The PDK used here is IHP SG13G2 with a modified .lib file: the timing, capacitance and power values were changed, while the .lef, .gds and wire RC files are unchanged. All results below are for the modified .lib, and differ from what the original PDK gives.

--- config.mk ---
export PLATFORM = ihp-sg13g2
export DESIGN_NAME = sample_iterator
export DESIGN_NICKNAME = d
export VERILOG_FILES = /design/src/rtl/sample_iterator.sv
export SDC_FILE = /design/constraint.sdc
export NUM_CORES = 1
export LEC_CHECK = 0
export ABC_AREA = 1
export BUFFER_PORTS_ARGS = -buffer_cell sg13g2_buf_2
export CORE_ASPECT_RATIO = 1.4
export CORE_MARGIN = 24
export CORE_UTILIZATION = 52
export CTS_BUF_LIST = sg13g2_buf_16
export CTS_CLUSTER_DIAMETER = 30
export DETAILED_ROUTE_END_ITERATION = 16
export LIB_FILES = /design/modified/sg13g2_stdcell_typ_1p20V_25C.lib
export MAX_ROUTING_LAYER = Metal4
export PLACE_DENSITY = 0.91
export SYNTH_ARGS = -nofsm -noshare
export SYNTH_HDL_FRONTEND = slang
export SYNTH_SLANG_ARGS = --single-unit
--- constraint.sdc ---
create_clock -name clk -period 3.24 [get_ports clk]
set_clock_uncertainty 0.05 [all_clocks]
set_input_delay 0.324 -clock clk [delete_from_list [all_inputs] [get_ports clk]]
set_output_delay 0.324 -clock clk [all_outputs]
set_load 0.005 [all_outputs]
--- src/rtl/sample_iterator.sv ---
// sample_iterator: walks every subsample position of a triangle's bounding box, one per cycle.
// Latency: accept at edge t gives the first sample valid in cycle t+1. An N-sample box ends in cycle t+N.
// Backpressure: halt_RnnnnH stalls the bbox stage while iterating. The downstream side has none.
// Ports:
//   clk, rst (async active-low)
//   tri_R13S, color_R13U, box_R13S, validTri_R13H, subSample_RnnnnU : triangle, box and step select in
//   halt_RnnnnH : stall to the bbox stage
//   tri_R14S, color_R14U, sample_R14S, validSamp_R14H : latched triangle and color, current sample
module sample_iterator #(
  parameter int SIGFIG = 24,
  parameter int RADIX  = 10,
  parameter int VERTS  = 3,
  parameter int AXIS   = 3,
  parameter int COLORS = 3
) (
  input  logic                                       clk,
  input  logic                                       rst,
  input  logic [VERTS-1:0][AXIS-1:0][SIGFIG-1:0]     tri_R13S,
  input  logic [COLORS-1:0][SIGFIG-1:0]              color_R13U,
  input  logic [1:0][1:0][SIGFIG-1:0]                box_R13S,
  input  logic                                       validTri_R13H,
  input  logic [3:0]                                 subSample_RnnnnU,
  output logic                                       halt_RnnnnH,
  output logic [VERTS-1:0][AXIS-1:0][SIGFIG-1:0]     tri_R14S,
  output logic [COLORS-1:0][SIGFIG-1:0]              color_R14U,
  output logic [1:0][SIGFIG-1:0]                     sample_R14S,
  output logic                                       validSamp_R14H
);

  typedef enum logic {WAIT = 1'b0, TEST = 1'b1} state_t;

  localparam logic signed [SIGFIG-1:0] ONE = 1;

  state_t                                r_state;
  logic [VERTS-1:0][AXIS-1:0][SIGFIG-1:0] r_tri;
  logic [COLORS-1:0][SIGFIG-1:0]          r_color;
  logic signed [SIGFIG-1:0]              r_ll_x;
  logic signed [SIGFIG-1:0]              r_ur_x;
  logic signed [SIGFIG-1:0]              r_ur_y;
  logic signed [SIGFIG-1:0]              r_step;
  logic signed [SIGFIG-1:0]              r_x;
  logic signed [SIGFIG-1:0]              r_y;
  logic                                  r_vld;

  logic signed [SIGFIG-1:0]              w_ll_x;
  logic signed [SIGFIG-1:0]              w_ll_y;
  logic signed [SIGFIG-1:0]              w_ur_x;
  logic signed [SIGFIG-1:0]              w_ur_y;
  logic signed [SIGFIG-1:0]              w_step;
  logic                                  w_last;
  logic                                  w_halt;
  logic                                  w_accept;
  logic                                  w_empty;

  assign w_ll_x = box_R13S[0][0];
  assign w_ll_y = box_R13S[0][1];
  assign w_ur_x = box_R13S[1][0];
  assign w_ur_y = box_R13S[1][1];

  // Non-one-hot selects fall back to a whole-pixel step.
  always_comb begin
    w_step = ONE << RADIX;
    case (subSample_RnnnnU)
      4'b1000: w_step = ONE << RADIX;
      4'b0100: w_step = ONE << (RADIX - 1);
      4'b0010: w_step = ONE << (RADIX - 2);
      4'b0001: w_step = ONE << (RADIX - 3);
      default: w_step = ONE << RADIX;
    endcase
  end

  // halt is derived only from registers, so an async reset drops it without a clock.
  assign w_last   = (r_x >= r_ur_x) && (r_y >= r_ur_y);
  assign w_halt   = (r_state == TEST) && !w_last;
  assign w_accept = validTri_R13H && !w_halt;
  assign w_empty  = (w_ur_x < w_ll_x) || (w_ur_y < w_ll_y);

  always_ff @(posedge clk or negedge rst) begin
    if (!rst) begin
      r_state <= WAIT;
      r_tri   <= '0;
      r_color <= '0;
      r_ll_x  <= '0;
      r_ur_x  <= '0;
      r_ur_y  <= '0;
      r_step  <= '0;
      r_x     <= '0;
      r_y     <= '0;
      r_vld   <= 1'b0;
    end else if (w_accept && !w_empty) begin
      // A new box loads even on the previous box's last sample, so there is no bubble.
      r_state <= TEST;
      r_tri   <= tri_R13S;
      r_color <= color_R13U;
      r_ll_x  <= w_ll_x;
      r_ur_x  <= w_ur_x;
      r_ur_y  <= w_ur_y;
      r_step  <= w_step;
      r_x     <= w_ll_x;
      r_y     <= w_ll_y;
      r_vld   <= 1'b1;
    end else if (r_state == TEST) begin
      if (r_x < r_ur_x) begin
        r_x <= r_x + r_step;
      end else if (r_y < r_ur_y) begin
        r_x <= r_ll_x;
        r_y <= r_y + r_step;
      end else begin
        // Last sample with no new box to take, or an empty box to drop.
        r_state <= WAIT;
        r_vld   <= 1'b0;
      end
    end
  end

  assign halt_RnnnnH    = w_halt;
  assign tri_R14S       = r_tri;
  assign color_R14U     = r_color;
  assign sample_R14S[0] = r_x;
  assign sample_R14S[1] = r_y;
  assign validSamp_R14H = r_vld;

endmodule

--- ihp-sg13g2_excerpts/config.mk ---
# From ihp-sg13g2/config.mk (excerpt)
# The design's config.mk overrides what is set with ?=.
export DONT_USE_CELLS += \
sg13g2_lgcp_1 \
sg13g2_sighold \
sg13g2_slgcp_1 \
sg13g2_dfrbp_2
export CORE_MARGIN ?= 17.5
export PLACE_DENSITY ?= 0.65
export MIN_ROUTING_LAYER    ?= Metal2
export MAX_ROUTING_LAYER    ?= Metal5
--- ihp-sg13g2_excerpts/tech.lef ---
# From ihp-sg13g2/lef/sg13g2_tech.lef (excerpt)
LAYER Metal1
  TYPE ROUTING ;
  DIRECTION HORIZONTAL ;
  PITCH 0.42 ;
  WIDTH 0.16 ;
END Metal1
LAYER Metal2
  TYPE ROUTING ;
  DIRECTION VERTICAL ;
  PITCH 0.48 ;
  WIDTH 0.20 ;
END Metal2
LAYER Metal3
  TYPE ROUTING ;
  DIRECTION HORIZONTAL ;
  PITCH 0.42 ;
  WIDTH 0.20 ;
END Metal3
LAYER Metal4
  TYPE ROUTING ;
  DIRECTION VERTICAL ;
  PITCH 0.48 ;
  WIDTH 0.20 ;
END Metal4
LAYER Metal5
  TYPE ROUTING ;
  DIRECTION HORIZONTAL ;
  PITCH 0.42 ;
  WIDTH 0.20 ;
END Metal5
# From ihp-sg13g2/lef/sg13g2_stdcell.lef (excerpt)
SITE CoreSite
  CLASS CORE ;
  SIZE 0.48 BY 3.78 ;
END CoreSite
--- ihp-sg13g2_excerpts/setRC.tcl ---
# From ihp-sg13g2/setRC.tcl (excerpt)
# kohm/um and pF/um, for estimates until the routed wires are extracted.
set_layer_rc -layer Metal2 -resistance 2.53519E-03 -capacitance 1.69121E-04
set_layer_rc -layer Metal3 -resistance 1.54329E-03 -capacitance 1.82832E-04
set_layer_rc -layer Metal4 -resistance 6.31424E-04 -capacitance 1.66454E-04
set_layer_rc -layer Metal5 -resistance 6.84051E-04 -capacitance 8.57431E-05
set_wire_rc -signal -resistance 2.07259E-03 -capacitance 1.73072E-04
set_wire_rc -clock -resistance 2.48603E-03 -capacitance 1.44812E-04
--- ihp-sg13g2_excerpts/modified/cells.lib ---
/* Modified .lib (not the original IHP SG13G2 values) */
/* An excerpt, not the whole library; the values are the modified ones that the flow read. Cells:
   for some kinds of gate, the type with the most total area after synthesis of run 1. Some cells of
   the worst setup path after synthesis of run 1 are included. Delay tables are given for some arcs
   of that path, cut to the rows and columns near its slews and loads. Of an arc's conditions, only
   those that set its delay on the path are kept. The other tables are samples, cut to their first
   index points. Other cells, attributes and tables are omitted. */
/* /design/modified/sg13g2_stdcell_typ_1p20V_25C.lib (modified) */
library (sg13g2_stdcell_typ_1p20V_25C) {
  delay_model : table_lookup;
  capacitive_load_unit (1,pf);
  leakage_power_unit : "1pW";
  time_unit : "1ns";
  voltage_unit : "1V";
  input_threshold_pct_fall : 50;
  input_threshold_pct_rise : 50;
  nom_voltage : 1.2;
  output_threshold_pct_fall : 50;
  output_threshold_pct_rise : 50;
  slew_lower_threshold_pct_fall : 20;
  slew_lower_threshold_pct_rise : 20;
  slew_upper_threshold_pct_fall : 80;
  slew_upper_threshold_pct_rise : 80;
  power_lut_template (POWER_7x7ds1) {
    variable_1 : input_transition_time;
    variable_2 : total_output_net_capacitance;
  }
  lu_table_template (TIMING_DELAY_7x7ds1) {
    variable_1 : input_net_transition;
    variable_2 : total_output_net_capacitance;
  }
  power_lut_template (passive_POWER_7x1ds1) {
    variable_1 : input_transition_time;
  }
  cell (sg13g2_a21oi_2) {
    area : 14.5152;
    pin (Y) {
      direction : "output";
      function : "!((A1*A2)+B1)";
      timing () {
        related_pin : "B1";
        timing_sense : negative_unate;
        timing_type : combinational;
        when : "(A1 * !A2)";
        cell_rise (TIMING_DELAY_7x7ds1) {
          index_1 ("0.0186, 0.0966");
          index_2 ("0.001, 0.0468, 0.078");
          values ( \
            "0.049445, 0.217954, 0.32931", \
            "0.0812468, 0.261294, 0.372937" \
          );
        }
      }
    }
    pin (A1) {
      direction : "input";
      capacitance : 0.00616182;
      rise_capacitance : 0.0061036;
      fall_capacitance : 0.00622004;
    }
    pin (A2) {
      direction : "input";
      capacitance : 0.0064451;
      rise_capacitance : 0.00654164;
      fall_capacitance : 0.00634855;
    }
    pin (B1) {
      direction : "input";
      capacitance : 0.00597852;
      rise_capacitance : 0.00612855;
      fall_capacitance : 0.00582847;
    }
  }
  cell (sg13g2_a22oi_1) {
    area : 10.8486;
    cell_leakage_power : 183.302;
    pin (Y) {
      direction : "output";
      function : "!((A1*A2)+(B1*B2))";
    }
    pin (A1) {
      direction : "input";
      capacitance : 0.00328983;
      rise_capacitance : 0.0032654;
      fall_capacitance : 0.00331425;
    }
    pin (A2) {
      direction : "input";
      capacitance : 0.00328143;
      rise_capacitance : 0.00333588;
      fall_capacitance : 0.00322699;
    }
    pin (B1) {
      direction : "input";
      capacitance : 0.00322014;
      rise_capacitance : 0.00336555;
      fall_capacitance : 0.00307474;
    }
    pin (B2) {
      direction : "input";
      capacitance : 0.00319631;
      rise_capacitance : 0.00326352;
      fall_capacitance : 0.00312912;
    }
  }
  cell (sg13g2_and2_1) {
    area : 9.072;
    cell_leakage_power : 196.782;
    pin (X) {
      direction : "output";
      function : "(A*B)";
      timing () {
        related_pin : "A";
        timing_sense : positive_unate;
        timing_type : combinational;
        cell_rise (TIMING_DELAY_7x7ds1) {
          index_1 ("0.0186, 0.0966, 0.174");
          index_2 ("0.001, 0.0234");
          values ( \
            "0.0609937, 0.124275", \
            "0.0906082, 0.154785", \
            "0.110042, 0.174979" \
          );
        }
      }
    }
    pin (A) {
      direction : "input";
      capacitance : 0.00266969;
      rise_capacitance : 0.00267159;
      fall_capacitance : 0.00266778;
    }
    pin (B) {
      direction : "input";
      capacitance : 0.00266293;
      rise_capacitance : 0.00271897;
      fall_capacitance : 0.00260688;
    }
  }
  cell (sg13g2_buf_2) {
    area : 9.072;
    cell_leakage_power : 239.639;
    pin (X) {
      direction : "output";
      function : "A";
    }
    pin (A) {
      direction : "input";
      capacitance : 0.00280261;
      rise_capacitance : 0.00284941;
      fall_capacitance : 0.00275581;
    }
  }
  cell (sg13g2_buf_4) {
    area : 14.5152;
    pin (X) {
      direction : "output";
      function : "A";
      timing () {
        related_pin : "A";
        timing_sense : positive_unate;
        timing_type : combinational;
        cell_fall (TIMING_DELAY_7x7ds1) {
          index_1 ("0.0966, 0.174");
          index_2 ("0.001, 0.0936, 0.156");
          values ( \
            "0.119814, 0.198066, 0.24075", \
            "0.14943, 0.230185, 0.272831" \
          );
        }
      }
    }
    pin (A) {
      direction : "input";
      capacitance : 0.0039613;
      rise_capacitance : 0.00412934;
      fall_capacitance : 0.00379327;
    }
  }
  cell (sg13g2_dfrbpq_1) {
    area : 48.9888;
    cell_leakage_power : 566.673;
    pin (Q) {
      direction : "output";
      function : "IQ";
      timing () {
        related_pin : "CLK";
        timing_sense : non_unate;
        timing_type : rising_edge;
        cell_rise (TIMING_DELAY_7x7ds1) {
          index_1 ("0.0186, 0.0966");
          index_2 ("0.001, 0.0234, 0.039");
          values ( \
            "0.200079, 0.283592, 0.339036", \
            "0.24817, 0.332419, 0.388012" \
          );
        }
      }
    }
    pin (CLK) {
      direction : "input";
      capacitance : 0.00285277;
      rise_capacitance : 0.00305843;
      fall_capacitance : 0.00261283;
      internal_power () {
        rise_power (passive_POWER_7x1ds1) {
          index_1 ("0.0186, 0.0966, 0.174");
          values ( \
            "0.0107154, 0.0103407, 0.0103663" \
          );
        }
      }
    }
    pin (D) {
      direction : "input";
      capacitance : 0.00146221;
      rise_capacitance : 0.00145182;
      fall_capacitance : 0.00147261;
    }
    pin (RESET_B) {
      direction : "input";
      capacitance : 0.00523926;
      rise_capacitance : 0.00524949;
      fall_capacitance : 0.00523073;
    }
    ff (IQ,IQN) {
      clear : "RESET_B'";
      clocked_on : "CLK";
      next_state : "D";
    }
  }
  cell (sg13g2_inv_1) {
    area : 5.4432;
    cell_leakage_power : 114.036;
    pin (Y) {
      direction : "output";
      function : "!(A)";
      timing () {
        related_pin : "A";
        timing_sense : negative_unate;
        timing_type : combinational;
        cell_rise (TIMING_DELAY_7x7ds1) {
          index_1 ("0.0186, 0.0966");
          index_2 ("0.001, 0.0234, 0.039");
          values ( \
            "0.0267341, 0.110366, 0.166578", \
            "0.0517834, 0.165593, 0.224045" \
          );
        }
      }
    }
    pin (A) {
      direction : "input";
      capacitance : 0.00326889;
      rise_capacitance : 0.00332789;
      fall_capacitance : 0.00320991;
    }
  }
  cell (sg13g2_nand2_1) {
    area : 7.2576;
    cell_leakage_power : 99.9321;
    pin (Y) {
      direction : "output";
      function : "!(A*B)";
      internal_power () {
        related_pin : "B";
        rise_power (POWER_7x7ds1) {
          index_1 ("0.0186, 0.0966");
          index_2 ("0.001, 0.0234");
          values ( \
            "0.00136189, 0.00146489", \
            "0.00125538, 0.00136985" \
          );
        }
      }
    }
    pin (A) {
      direction : "input";
      capacitance : 0.00268391;
      rise_capacitance : 0.00272271;
      fall_capacitance : 0.00264512;
    }
    pin (B) {
      direction : "input";
      capacitance : 0.00276965;
      rise_capacitance : 0.00287931;
      fall_capacitance : 0.00265999;
    }
  }
  cell (sg13g2_nand4_1) {
    area : 10.8864;
    pin (Y) {
      direction : "output";
      function : "!(A*B*C*D)";
      timing () {
        related_pin : "A";
        timing_sense : negative_unate;
        timing_type : combinational;
        cell_fall (TIMING_DELAY_7x7ds1) {
          index_1 ("0.0966, 0.174");
          index_2 ("0.001, 0.0234");
          values ( \
            "0.0991077, 0.320706", \
            "0.121027, 0.360267" \
          );
        }
      }
    }
    pin (A) {
      direction : "input";
      capacitance : 0.00267006;
      rise_capacitance : 0.0026993;
      fall_capacitance : 0.00264081;
    }
    pin (B) {
      direction : "input";
      capacitance : 0.00279962;
      rise_capacitance : 0.00288949;
      fall_capacitance : 0.00270973;
    }
    pin (C) {
      direction : "input";
      capacitance : 0.00281704;
      rise_capacitance : 0.00291873;
      fall_capacitance : 0.00271534;
    }
    pin (D) {
      direction : "input";
      capacitance : 0.00278939;
      rise_capacitance : 0.00290278;
      fall_capacitance : 0.002676;
    }
  }
  cell (sg13g2_nor2_1) {
    area : 7.2576;
    cell_leakage_power : 119.41;
    pin (Y) {
      direction : "output";
      function : "!(A+B)";
    }
    pin (A) {
      direction : "input";
      capacitance : 0.00279743;
      rise_capacitance : 0.00277121;
      fall_capacitance : 0.00282365;
    }
    pin (B) {
      direction : "input";
      capacitance : 0.00268554;
      rise_capacitance : 0.00275335;
      fall_capacitance : 0.00261771;
    }
  }
  cell (sg13g2_nor3_2) {
    area : 16.3296;
    pin (Y) {
      direction : "output";
      function : "!(A+B+C)";
      timing () {
        related_pin : "C";
        timing_sense : negative_unate;
        timing_type : combinational;
        cell_rise (TIMING_DELAY_7x7ds1) {
          index_1 ("0.0186, 0.0966");
          index_2 ("0.001, 0.0468");
          values ( \
            "0.0560205, 0.306766", \
            "0.0841282, 0.342235" \
          );
        }
      }
    }
    pin (A) {
      direction : "input";
      capacitance : 0.00529891;
      rise_capacitance : 0.0052384;
      fall_capacitance : 0.00535943;
    }
    pin (B) {
      direction : "input";
      capacitance : 0.00529166;
      rise_capacitance : 0.00529014;
      fall_capacitance : 0.00529316;
    }
    pin (C) {
      direction : "input";
      capacitance : 0.0051261;
      rise_capacitance : 0.0052837;
      fall_capacitance : 0.0049685;
    }
  }
  cell (sg13g2_o21ai_1) {
    area : 9.072;
    cell_leakage_power : 138.038;
    pin (Y) {
      direction : "output";
      function : "!((A1+A2)*B1)";
      timing () {
        related_pin : "B1";
        timing_sense : negative_unate;
        timing_type : combinational;
        when : "(!A1 * A2)";
        cell_rise (TIMING_DELAY_7x7ds1) {
          index_1 ("0.0186, 0.0966");
          index_2 ("0.001, 0.0234");
          values ( \
            "0.0290945, 0.115288", \
            "0.0554911, 0.163454" \
          );
        }
      }
      internal_power () {
        related_pin : "B1";
        rise_power (POWER_7x7ds1) {
          index_1 ("0.0186, 0.0966, 0.174");
          index_2 ("0.001, 0.0234");
          values ( \
            "0.00169162, 0.0022046", \
            "0.00153842, 0.00196884", \
            "0.00168653, 0.00182435" \
          );
        }
      }
    }
    pin (A1) {
      direction : "input";
      capacitance : 0.00310183;
      rise_capacitance : 0.00318705;
      fall_capacitance : 0.00301661;
    }
    pin (A2) {
      direction : "input";
      capacitance : 0.00307335;
      rise_capacitance : 0.00324534;
      fall_capacitance : 0.00290137;
    }
    pin (B1) {
      direction : "input";
      capacitance : 0.00295286;
      rise_capacitance : 0.00303565;
      fall_capacitance : 0.00287007;
    }
  }
  cell (sg13g2_xnor2_1) {
    area : 14.5152;
    cell_leakage_power : 204.505;
    pin (Y) {
      direction : "output";
      function : "!(A^B)";
    }
    pin (A) {
      direction : "input";
      capacitance : 0.00573423;
      rise_capacitance : 0.00576808;
      fall_capacitance : 0.00570037;
    }
    pin (B) {
      direction : "input";
      capacitance : 0.00519008;
      rise_capacitance : 0.0052118;
      fall_capacitance : 0.00516835;
    }
  }
  cell (sg13g2_xor2_1) {
    area : 14.5152;
    pin (X) {
      direction : "output";
      function : "(A^B)";
      timing () {
        related_pin : "B";
        timing_sense : positive_unate;
        timing_type : combinational;
        when : "!A";
        cell_rise (TIMING_DELAY_7x7ds1) {
          index_1 ("0.0186, 0.0966");
          index_2 ("0.001, 0.0234");
          values ( \
            "0.0756074, 0.20538", \
            "0.107238, 0.239204" \
          );
        }
      }
    }
    pin (A) {
      direction : "input";
      capacitance : 0.00586018;
      rise_capacitance : 0.00592992;
      fall_capacitance : 0.00579042;
    }
    pin (B) {
      direction : "input";
      capacitance : 0.00523832;
      rise_capacitance : 0.00532111;
      fall_capacitance : 0.00515554;
    }
  }
}
Results with the modified .lib:
=== Word level (Yosys, flattened, before mapping) ===
Cells that the tools add are included.

* Bits of input ports: 391
* Output and inout bits: 338
* Register bits: 434

* Equality and inequality tests: 5
* Reductions and logical operators: 14
* $add $sub $neg: 2
* Magnitude comparators: 6
* Multiplexer cells: 17

{| class="wikitable"
|+ Operator list
! operator !! count
|-
| $mux W24 || 8
|-
| $lt A24 B24 Y1 || 4
|-
| $add A24 B24 Y24 || 2
|-
| $ge A24 B24 Y1 || 2
|-
| $pmux W11 S3 || 1
|-
| $mux W1 || 8
|-
| $reduce_and A3 Y1 || 2
|-
| $eq A4 B1 Y1 const B || 1
|-
| $eq A4 B2 Y1 const B || 1
|-
| $eq A4 B3 Y1 const B || 1
|-
| $logic_and A1 B1 Y1 || 4
|-
| $ne A2 B2 Y1 const B || 2
|-
| $reduce_bool A2 Y1 || 2
|-
| $logic_not A1 Y1 || 3
|-
| $reduce_bool A3 Y1 || 1
|-
| $reduce_and A2 Y1 || 1
|-
| $logic_or A1 B1 Y1 || 1
|}

=== Longest topological paths before layout ===
Gate-level depths: netlist of run 1.

* Depth in word-level cells: 9
* Mapped depth: 27
* Gate-level depth less buffers: 25

=== Worst setup path after synthesis of run 1 ===
OpenSTA, ideal clock, no wires.

* Kind: reg-to-reg
* From: register r_step[8]
* To: register r_y[23]
* Setup slack: 870 ps
* Required time: 3031 ps
* Setup time: 159 ps
* Clock period less this slack: 2370 ps
* Cell stages (with the launch flop): 19
* Data arrival time: 2161 ps
* Path through: dfrbpq_1 buf_8 xor2_1 nand2_2 o21ai_1 nand2_2 o21ai_1 nand2_2 o21ai_1 nand4_1 buf_4 nor3_2 nand4_1 buf_4 nor3_2 nand3_1 o21ai_1 nor2_2 a21oi_2

* Longest elaborated chain between the ends: 5

{| class="wikitable"
|+ Ends and longest elaborated chain
! element !! line !! text
|-
| start: declaration || 40 || <nowiki>logic signed [SIGFIG-1:0] r_step;</nowiki>
|-
| start signal: assignment || 98 || <nowiki>r_step <= w_step;</nowiki>
|-
| $add A24 B24 Y24 || 107 || <nowiki>r_y <= r_y + r_step;</nowiki>
|-
| $mux W24 || 105 || <nowiki>end else if (r_y < r_ur_y) begin</nowiki>
|-
| $mux W24 || 103 || <nowiki>if (r_x < r_ur_x) begin</nowiki>
|-
| $mux W24 || 102 || <nowiki>end else if (r_state == TEST) begin</nowiki>
|-
| $mux W24 || 90 || <nowiki>end else if (w_accept && !w_empty) begin</nowiki>
|-
| end signal: assignment || 100 || <nowiki>r_y <= w_ll_y;</nowiki>
|-
| end signal: assignment || 107 ||
|-
| end: declaration || 42 || <nowiki>logic signed [SIGFIG-1:0] r_y;</nowiki>
|}

Every way passes these cells. The select of a mux whose other input is x is not followed.
A chain may end at the register's enable or synchronous reset.

=== Worst setup path after layout of run 1 ===
* From: register r_x[21]
* To: register r_color (netlist bit color_R14U[25])

* Longest elaborated chain between the ends: 7

{| class="wikitable"
|+ Ends and longest elaborated chain
! element !! line !! text
|-
| start: declaration || 41 || <nowiki>logic signed [SIGFIG-1:0] r_x;</nowiki>
|-
| start signal: assignment || 99 || <nowiki>r_x <= w_ll_x;</nowiki>
|-
| start signal: assignment || 104 || <nowiki>r_x <= r_x + r_step;</nowiki>
|-
| start signal: assignment || 106 || <nowiki>r_x <= r_ll_x;</nowiki>
|-
| $ge A24 B24 Y1 || 73 || <nowiki>assign w_last = (r_x >= r_ur_x) && (r_y >= r_ur_y);</nowiki>
|-
| $logic_and A1 B1 Y1 || 73 ||
|-
| $logic_not A1 Y1 || 74 || <nowiki>assign w_halt = (r_state == TEST) && !w_last;</nowiki>
|-
| $logic_and A1 B1 Y1 || 74 ||
|-
| $logic_not A1 Y1 || 75 || <nowiki>assign w_accept = validTri_R13H && !w_halt;</nowiki>
|-
| $logic_and A1 B1 Y1 || 75 ||
|-
| $logic_and A1 B1 Y1 || 90 ||
|-
| end signal: assignment || 94 || <nowiki>r_color <= color_R13U;</nowiki>
|-
| end: declaration || 36 || <nowiki>logic [COLORS-1:0][SIGFIG-1:0] r_color;</nowiki>
|}

Every way passes these cells.

=== Cells and area after synthesis of run 1, for the excerpt's cell types ===
{| class="wikitable"
|+ Instances and area
! cell type !! count !! area (um2)
|-
| dfrbpq_1 || 414 || 20281.4
|-
| nand2_1 || 529 || 3839.3
|-
| o21ai_1 || 421 || 3819.3
|-
| inv_1 || 452 || 2460.3
|-
| nor2_1 || 111 || 805.6
|-
| buf_2 || 81 || 734.8
|-
| a22oi_1 || 40 || 433.9
|-
| buf_4 || 22 || 319.3
|-
| xnor2_1 || 18 || 261.3
|-
| xor2_1 || 15 || 217.7
|-
| and2_1 || 16 || 145.2
|-
| nand4_1 || 10 || 108.9
|-
| nor3_2 || 4 || 65.3
|-
| a21oi_2 || 2 || 29.0
|-
| other types (15) || 213 || 1999.5
|-
| total || 2348 || 35520.8
|}

=== Slew, load and delay along the worst setup path after synthesis of run 1 ===
OpenSTA, ideal clock, no wires.

* Kind: reg-to-reg
* Clock arrival at the launching flip-flop: 0.0000 ns

{| class="wikitable"
|+ Arcs
! cell type !! pins !! transitions !! input slew (ns) !! fanout !! load (pF) !! arc delay (ns)
|-
| dfrbpq_1 || CLK->Q || rise->rise || 0.0000 || 1 || 0.0093 || 0.2196
|-
| buf_8 || A->X || rise->rise || 0.0628 || 5 || 0.0196 || 0.1016
|-
| xor2_1 || B->X || rise->rise || 0.0304 || 2 || 0.0106 || 0.1362
|-
| nand2_2 || A->Y || rise->fall || 0.1200 || 1 || 0.0029 || 0.0684
|-
| o21ai_1 || B1->Y || fall->rise || 0.0472 || 2 || 0.0106 || 0.0792
|-
| nand2_2 || A->Y || rise->fall || 0.1571 || 1 || 0.0029 || 0.0757
|-
| o21ai_1 || B1->Y || fall->rise || 0.0537 || 2 || 0.0106 || 0.0822
|-
| nand2_2 || A->Y || rise->fall || 0.1568 || 1 || 0.0029 || 0.0756
|-
| o21ai_1 || B1->Y || fall->rise || 0.0536 || 3 || 0.0106 || 0.0822
|-
| nand4_1 || A->Y || rise->fall || 0.1571 || 1 || 0.0038 || 0.1456
|-
| buf_4 || A->X || fall->fall || 0.1194 || 4 || 0.0156 || 0.1410
|-
| nor3_2 || C->Y || fall->rise || 0.0368 || 4 || 0.0133 || 0.1306
|-
| nand4_1 || A->Y || rise->fall || 0.1466 || 1 || 0.0038 || 0.1423
|-
| buf_4 || A->X || fall->fall || 0.1174 || 3 || 0.0130 || 0.1380
|-
| nor3_2 || C->Y || fall->rise || 0.0345 || 5 || 0.0155 || 0.1414
|-
| nand3_1 || A->Y || rise->fall || 0.1616 || 1 || 0.0029 || 0.1153
|-
| o21ai_1 || A2->Y || fall->rise || 0.0873 || 2 || 0.0086 || 0.1548
|-
| nor2_2 || B->Y || rise->fall || 0.1408 || 1 || 0.0058 || 0.0686
|-
| a21oi_2 || B1->Y || fall->rise || 0.0465 || 1 || 0.0014 || 0.0625
|}

* Data arrival time: 2.1609 ns
* Required time: 3.0313 ns
* Setup slack: 0.8704 ns

Results with the modified .lib:
==> metrics.md, run 1 <==
| Metric | Value |
|---|---|
| Clock sink count | 414 |
| Library cell with the highest instance count after synthesis | nand2_1 |
| Reg2reg setup slack | roughly 0.10 ns |
| Via/cell ratio | approximately 6.4 |
| Synth top cells by count | nand2_1, inv_1, o21ai_1, dfrbpq_1, nor2_1 |
| H-tree lvl count | 4 |
| Sum of net half-perimeters after detailed placement | 84000 um |
| Kind of cell with the highest combined delay on the critical path | simple AND/OR/NAND/NOR gates |
| Number of buffers created by CTS | 95 |
| Launch point of the worst reg-to-reg path | r_x[21] |
| Post-layout worst setup margin | 0.103 ns |
| Number of max-fanout violations in the final report | 1 |
| Violations in the final reports | max-fanout violations |
| Cell breakdown of the critical path | inv_1, nor2_1, nor4_1, and3_1, inv_1, nor4_1, nand2_1, a21oi_2, nand3_1, nand2_1, nand3_1, buf_4, buf_4, buf_8, buf_2, buf_2, o21ai_1 |
| Worst slew margin | 0.862 |
| Overflow after GRT | 0 |
| Portion of the clock cycle consumed by the worst path in the final layout | 0.968 |
| Final critical delay including setup and external delays | 3.14 ns |
| Metal2 Routed Length | between 50000 and 60000 um |
| Mapped Area | about 0.036 mm2 |
| R2r endpoint | color_R14U[25] |
| Min-Delay Startpoint | tri_R13S[69] |
| Nets in the synthesized netlist | about 2700 |
| Die Y-Extent | ~360 um |
| Max Root-Sink Buffers | 3 |
| Routed wire length on Metal3 | about 54000 um |
| Remaining DRCs | 0 |
| Die Footprint | just under 0.1 mm2 |
| Critical-path maximum fanout | 8 |
| Overall routed net length | 121000 um |
| Area used by multi-input combinational logic | ~0.012 mm2 |
| Type of the worst min-delay path | in2reg |
| Achievable frequency | approximately 320 MHz |
| Number of DRC violations after detailed-routing iteration 0 | approximately 2300 |
| Total of buffers placed on input and output ports | 728 |
| Average wire length per cell after detail routing | 35.8 um |
| Cell count after synthesis | around 2300 |
| Clock-pin slew reported for the worst setup and hold paths after clock tree synthesis | 0.03 ns |
| Number of global-route vias before repair | about 20000 |
| Peak supply drop | just under 7000 uV |
| Initial Util | 0.525 |
| Setup TNS | 0 ns |
| Worst Hold Endpoint | tri_R14S[69] |
| Yosys reg bits | 414 |
| Setup repair after global routing missed its margin | true |
| Detail Route Metal4 WL | 12000 um |
| Arrival @ worst endpoint | 3.24 ns |
| Count of distinct cell types in the synthesized netlist | 29 |
| Cell type with the largest total area after synthesis | dfrbpq_1 |
| Filler cells | ~2600 |
| Finish-stage setup viols | 0 |
| Worst Tran Pin Value | around 0.35 ns |
| Result of the run | complete, but fails checks |
| Leakage | just under 2 uW |
| Tapcells inserted | 0 |
| Synth top area share | 0.571 |
| Predominant post-synthesis flop cell | dfrbpq_1 |
| Data required time of the worst path | around 3.3 ns |
| Number of hold violations in the final report | 0 |
| Antenna violations before repair | 2 |
| Count of TritonRoute iterations in the first routing pass | 7 |
| Avg Cell Area, Syn | 15.1 um2 |
| Slowest cell delay on critical path | 0.29 ns |
| Critical path buffers and inverters | 7 |
| Root Driver | buf_16 |
| Remaining antenna violation count after routing | 0 |
| Slowest cell on the critical path | nor4_1 |
| Net count of the finished layout | ~3700 |
| Portion of the post-synthesis area used by sequential elements | 0.571 |
| Count of boundary I/O pins | between 700 and 800 |
| Worst hold path stage count | 3 |
| Critical Path End Type | flip-flop |
| Final Max Tran Viols | 0 |
| Reg2reg path depth | 17 |
| Clk Latency, worst-skew pair | 0.41 ns |
| Pin count of the biggest net entering global routing | 17 |
| Utilization after layout | 0.712 |
| Worst setup slack after placement | roughly 0.2 ns |
| Post-synthesis to final-layout area growth | 35.5% |
| Synth Warn # | 1 |
| Routed via count | around 22000 |
| TritonCTS clock tree | built |
| Row Count | 81 |
| Power per Cell Area | ~280 mW/mm2 |
| Ranking of synthesized cells by area | dfrbpq_1, nand2_1, o21ai_1 |
| Worst Setup Path Type | reg2reg |
| Die Width | approximately 270 um |
| GRT Util Overall | 0.209 |
| Element type at the critical path start | flip-flop |
| Count of max-cap constraint violations | 0 |
| Fraction of final layout cells sized beyond drive strength 1 | 0.287 |
| Placer Congestion | between 0.8 and 0.9 |
| Global-route wire length before repair | approximately 160000 um |
| Register Area | 0.0203 mm2 |
| Core Box Area | slightly below 0.07 mm2 |
-- area by class of cell --
type / instances / area share
sequential: 414 / 0.421
clock buffer: 97 / 0.0914
timing repair buffer: 997 / 0.186
inverter: 458 / 0.0520
multi-input combinational: 1357 / 0.240
clock inverter: 57 / 0.00901
antenna: 2 / 0.000226
-- metal layers --
metal / track usage / part of all wire / vias to the layer above
Metal5: - / 0 / -
Metal4: 0.0144 / 0.099 / 0
Metal3: 0.240 / 0.45 / 1646
Metal2: 0.365 / 0.45 / 10400
Metal1: - / - / 9637
-- placed cells by master (no fill, tap or decap), types with 10 or more instances in the layout --
cell             n
xnor2_1         18
inv_1          467
inv_4           13
nand2_1        525
nor2b_1         45
nor3_1          10
nor2_1         110
o21ai_1        421
inv_2           35
buf_2          794
dlygate4sd3_1   14
buf_16          97
buf_1          174
dfrbpq_1       414
a21oi_1         39
nand4_1         10
nand3_1         53
xor2_1          15
nor4_1          14
a22oi_1         40
nand2b_1        19
and2_1          16
-- metrics by stage --
stage | power, uW | hold WS (ns) | cell area [um2] | cells
floorplan | 6800 | 0.285 | 35500 | 2348
global placement | 7070 | 0.299 | 42800 | 3210
detailed placement | 7080 | 0.303 | 42800 | 3210
CTS | 13500 | 0.00522 | 47700 | 3364
global route | 13800 | -0.0144 | 48100 | 3382
finish | 13600 | 0.0799 | 48100 | 3382
-- report_power, final --
part,internal (uW),total (uW),switching (uW)
registers,6650,6650,0
logic,171,426,255
clock network,4370,6480,2110
total,11200,13600,2370
-- how the worst max path moves through the flow --
stage | from | end | slack, ns | depth (start not counted)
after floorplan | r_step[8] | r_y[23] | 0.87 | 18
after global placement | box_R13S[74] | color_R14U[69] | 0.26 | 28
after detailed placement | box_R13S[74] | tri_R14S[177] | 0.20 | 28
after CTS | r_x[21] | color_R14U[8] | 0.11 | 16
after global routing | r_x[21] | color_R14U[25] | -0.07 | 17
final | r_x[21] | color_R14U[25] | 0.10 | 17
-- flip-flops by register name, summed over array words and instances (netlist names) --
signal,cells
color_R14U,72
r_ll_x,24
r_state,1
r_step,4
r_ur_x,24
r_ur_y,24
r_x,24
r_y,24
tri_R14S,216
validSamp_R14H,1
-- worst reg2reg max path: stages, from the launching register on --
cell and delay [ns]:
dfrbpq_1 0.26, inv_1 0.14, nor2_1 0.10, nor4_1 0.29
and3_1 0.18, inv_1 0.05, nor4_1 0.18, nand2_1 0.19
a21oi_2 0.12, nand3_1 0.11, nand2_1 0.09, nand3_1 0.12
buf_4 0.13, buf_4 0.15, buf_8 0.15, buf_2 0.15
buf_2 0.17, o21ai_1 0.27
-- repair_timing --
item | CTS | global route
resized for setup | 0 | 76
endpoints found under the setup margin | 0 | 204
setup buffers | 0 | 2
hold buffers | 0 | 14
hold endpoints to repair | 0 | 14
-- cells by family after synthesis --
family                 Yosys count  synth area share
XOR/XNOR                        33            0.0135
buffers and inverters          577             0.105
AND/OR/NAND/NOR                819             0.179
flip-flops                     414             0.571
AO/OA/AOI/OAI                  505             0.132
No activity file was read; power rests on OpenSTA's default activity.
==> run 2, diff against run 1 <==
CORE_UTILIZATION = 56   (was 52)
PLACE_DENSITY = 0.95   (was 0.91)
clock period = 3.9 ns   (was 3.24 ns; I/O delays follow)
Results with the modified .lib:
==> run 2 against run 1 <==
Worst hold slack improved by 0.070 ns. Worst setup slack improved by 0.23 ns. Largest cell class unchanged. Via count rose by 9.2%. Register-to-register slack improved by 0.23 ns. Wire length is 13% higher. Non-clock buffer count shrank 30. Die area is 6.0% lower. The flow still finishes with violations (max-fanout violations).
==> metrics.md, run 2 (synthesized netlist as in run 1, its figures left out) <==
| Metric | Value |
|---|---|
| Result of the run | complete, but fails checks |
| Violations in the final reports | max-fanout violations |
| Final hold slack | about 0.15 ns |
| Row Count | slightly below 80 |
| Remaining antenna violation count after routing | 0 |
| Worst Setup Path Type | reg2reg |
| Top library cells by usage in the layout, fill and taps aside | buf_2, nand2_1, inv_1 |
| Metal2 Routed Length | around 62000 um |
| Total power after layout | between 10000 and 15000 uW |
| Number of global-route vias before repair | around 22000 |
| Total of buffers placed on input and output ports | roughly 730 |
| Setup TNS | 0 ns |
| Via/cell ratio | 7.02 |
| Sum of net half-perimeters after detailed placement | 92400 um |
| Type of the worst min-delay path | in2reg |
| Antenna Cells | 0 |
| Crit path depth | 26 |
| Clk Latency, worst-skew pair | about 0.42 ns |
| Detail Route Metal4 WL | around 21000 um |
| Worst hold path stage count | 3 |
| Initial Util | 0.567 |
| Slowest cell delay on critical path | about 0.26 ns |
| CP Launch Point | r_y[2] |
| Critical path buffers and inverters | 6 |
| Finished Layout Cells | around 3400 |
| Count of TritonRoute iterations in the first routing pass | 5 |
| Number of buffers created by CTS | around 100 |
| TritonCTS clock tree | built |
| Remaining DRCs | 0 |
| Overflow after GRT | 0 |
| Number of DRC violations after detailed-routing iteration 0 | a little over 3000 |
| Hold-fix buffers at CTS | 0 |
| Routed via count | 23700 |
| Routed wire length on Metal3 | 53100 um |
| R2r endpoint | color_R14U[55] |
| Max FFs per register | 216 |
| Die Width | about 260 um |
| Element type at the critical path start | flip-flop |
| Achievable frequency | 280 MHz |
| Root Driver | buf_16 |
| Average wire length per cell after detail routing | 40.4 um |
| Post-synthesis to final-layout area growth | 36.8% |
| Finish-stage setup viols | 0 |
| Count of boundary I/O pins | ~730 |
| Critical Path End Type | flip-flop |
| Antenna violations before repair | 0 |
| Tapcells inserted | 0 |
| Setup repair after global routing missed its margin | false |
| Number of hold violations in the final report | 0 |
| Clock-pin slew reported for the worst setup and hold paths after clock tree synthesis | approximately 0.030 ns |
| Final Max Tran Viols | 0 |
| Placer Congestion | between 0.8 and 0.9 |
| Reg2reg path depth | 26 |
| Worst setup slack after placement | slightly above 0.6 ns |
| Final critical delay including setup and external delays | around 3.6 ns |
| Reg2reg setup slack | between 0.3 and 0.4 ns |
| Overall routed net length | between 100000 and 150000 um |
| Fraction of final layout cells sized beyond drive strength 1 | 0.274 |
| Portion of the clock cycle consumed by the worst path in the final layout | 0.915 |
| Arrival @ worst endpoint | approximately 3.7 ns |
| Filler cells | about 2000 |
| Total instance count after detailed placement | 3194 |
| Kind of cell with the highest combined delay on the critical path | simple AND/OR/NAND/NOR gates |
| Data required time of the worst path | approximately 4 ns |
| Leakage | 1.65 uW |
| Critical-path maximum fanout | 8 |
| Pin count of the biggest net entering global routing | 17 |
| Net count of the finished layout | between 3000 and 4000 |
| Die Y-Extent | 346 um |
| GRT Util Overall | 0.263 |
| Launch point of the worst reg-to-reg path | r_y[2] |
| Worst Tran Pin Value | between 0.4 and 0.5 ns |
| Max Root-Sink Buffers | 3 |
| Core Box Area | ~0.063 mm2 |
| Die Footprint | about 0.09 mm2 |
| Post-layout worst setup margin | about 0.33 ns |
| Power per Cell Area | 254 mW/mm2 |
| Slowest cell on the critical path | buf_1 |
| Global-route wire length before repair | between 150000 and 200000 um |
| CP Capture Point | color_R14U[55] |
| Count of max-cap constraint violations | 0 |
| Clock sink count | 414 |
| Peak supply drop | about 7000 uV |
| Critical path's most frequent cell | nand2_1 |
| Most common library cell in the layout ignoring fill and taps | buf_2 |
| H-tree lvl count | 4 |
| Worst slew margin | 0.824 |
| Number of max-fanout violations in the final report | 1 |
[run 2: changes by cell type in the layout (fill, tap and decap cells not counted), sizes merged]
| cell | delta |
|---|---|
| antennanp | -2 |
| dlygate4sd3 | -14 |
| buf | +7 |
[run 2: routing by layer]
| metal | vias up | share of wire | track usage |
|---|---|---|---|
| Metal1 | 9627 | - | - |
| Metal2 | 11400 | 0.46 | 0.486 |
| Metal3 | 2639 | 0.39 | 0.256 |
| Metal4 | 0 | 0.16 | 0.0490 |
| Metal5 | - | 0 | - |
[run 2: layout make-up]
class,instances,area [um2],area share
Timing Repair Buffer,967,8400,0.173
Clock inverter,57,448,0.00922
Inverter,458,2500,0.0515
Sequential cell,414,20300,0.417
Multi-Input combinational cell,1357,11500,0.237
Clock buffer,120,5440,0.112
[run 2: worst min-delay path by stage]
stage | from | to
after global placement | r_ll_x[3] | r_ll_x[3]
after floorplan | r_ll_x[0] | r_ll_x[0]
after detailed placement | tri_R14S[11] | tri_R14S[11]
after global routing | color_R13U[49] | color_R14U[49]
after CTS | color_R13U[49] | color_R14U[49]
final | color_R13U[36] | color_R14U[36]
[run 2: tightest hold or removal path: stages]
cell and delay, ns:
buf_2 0.07, inv_1 0.04, o21ai_1 0.06
[run 2: repair_timing]
| item | CTS | global route |
|---|---|---|
| setup endpoints to repair | 0 | 16 |
| setup buffers | 0 | 2 |
| gates resized for setup | 0 | 3 |
[run 2: power breakdown]
group	internal [uW]	switching, uW	total [uW]
clock network	4470	2000	6470
logic	134	229	363
registers	5520	0	5520
total	10100	2220	12400
[run 2: stage by stage]
step                cell area [um2]   util
detailed placement            42700  0.681
floorplan                     35500      -
CTS                           48600  0.775
global route                  48600  0.775
global placement              42700  0.681
finish                        48600  0.775
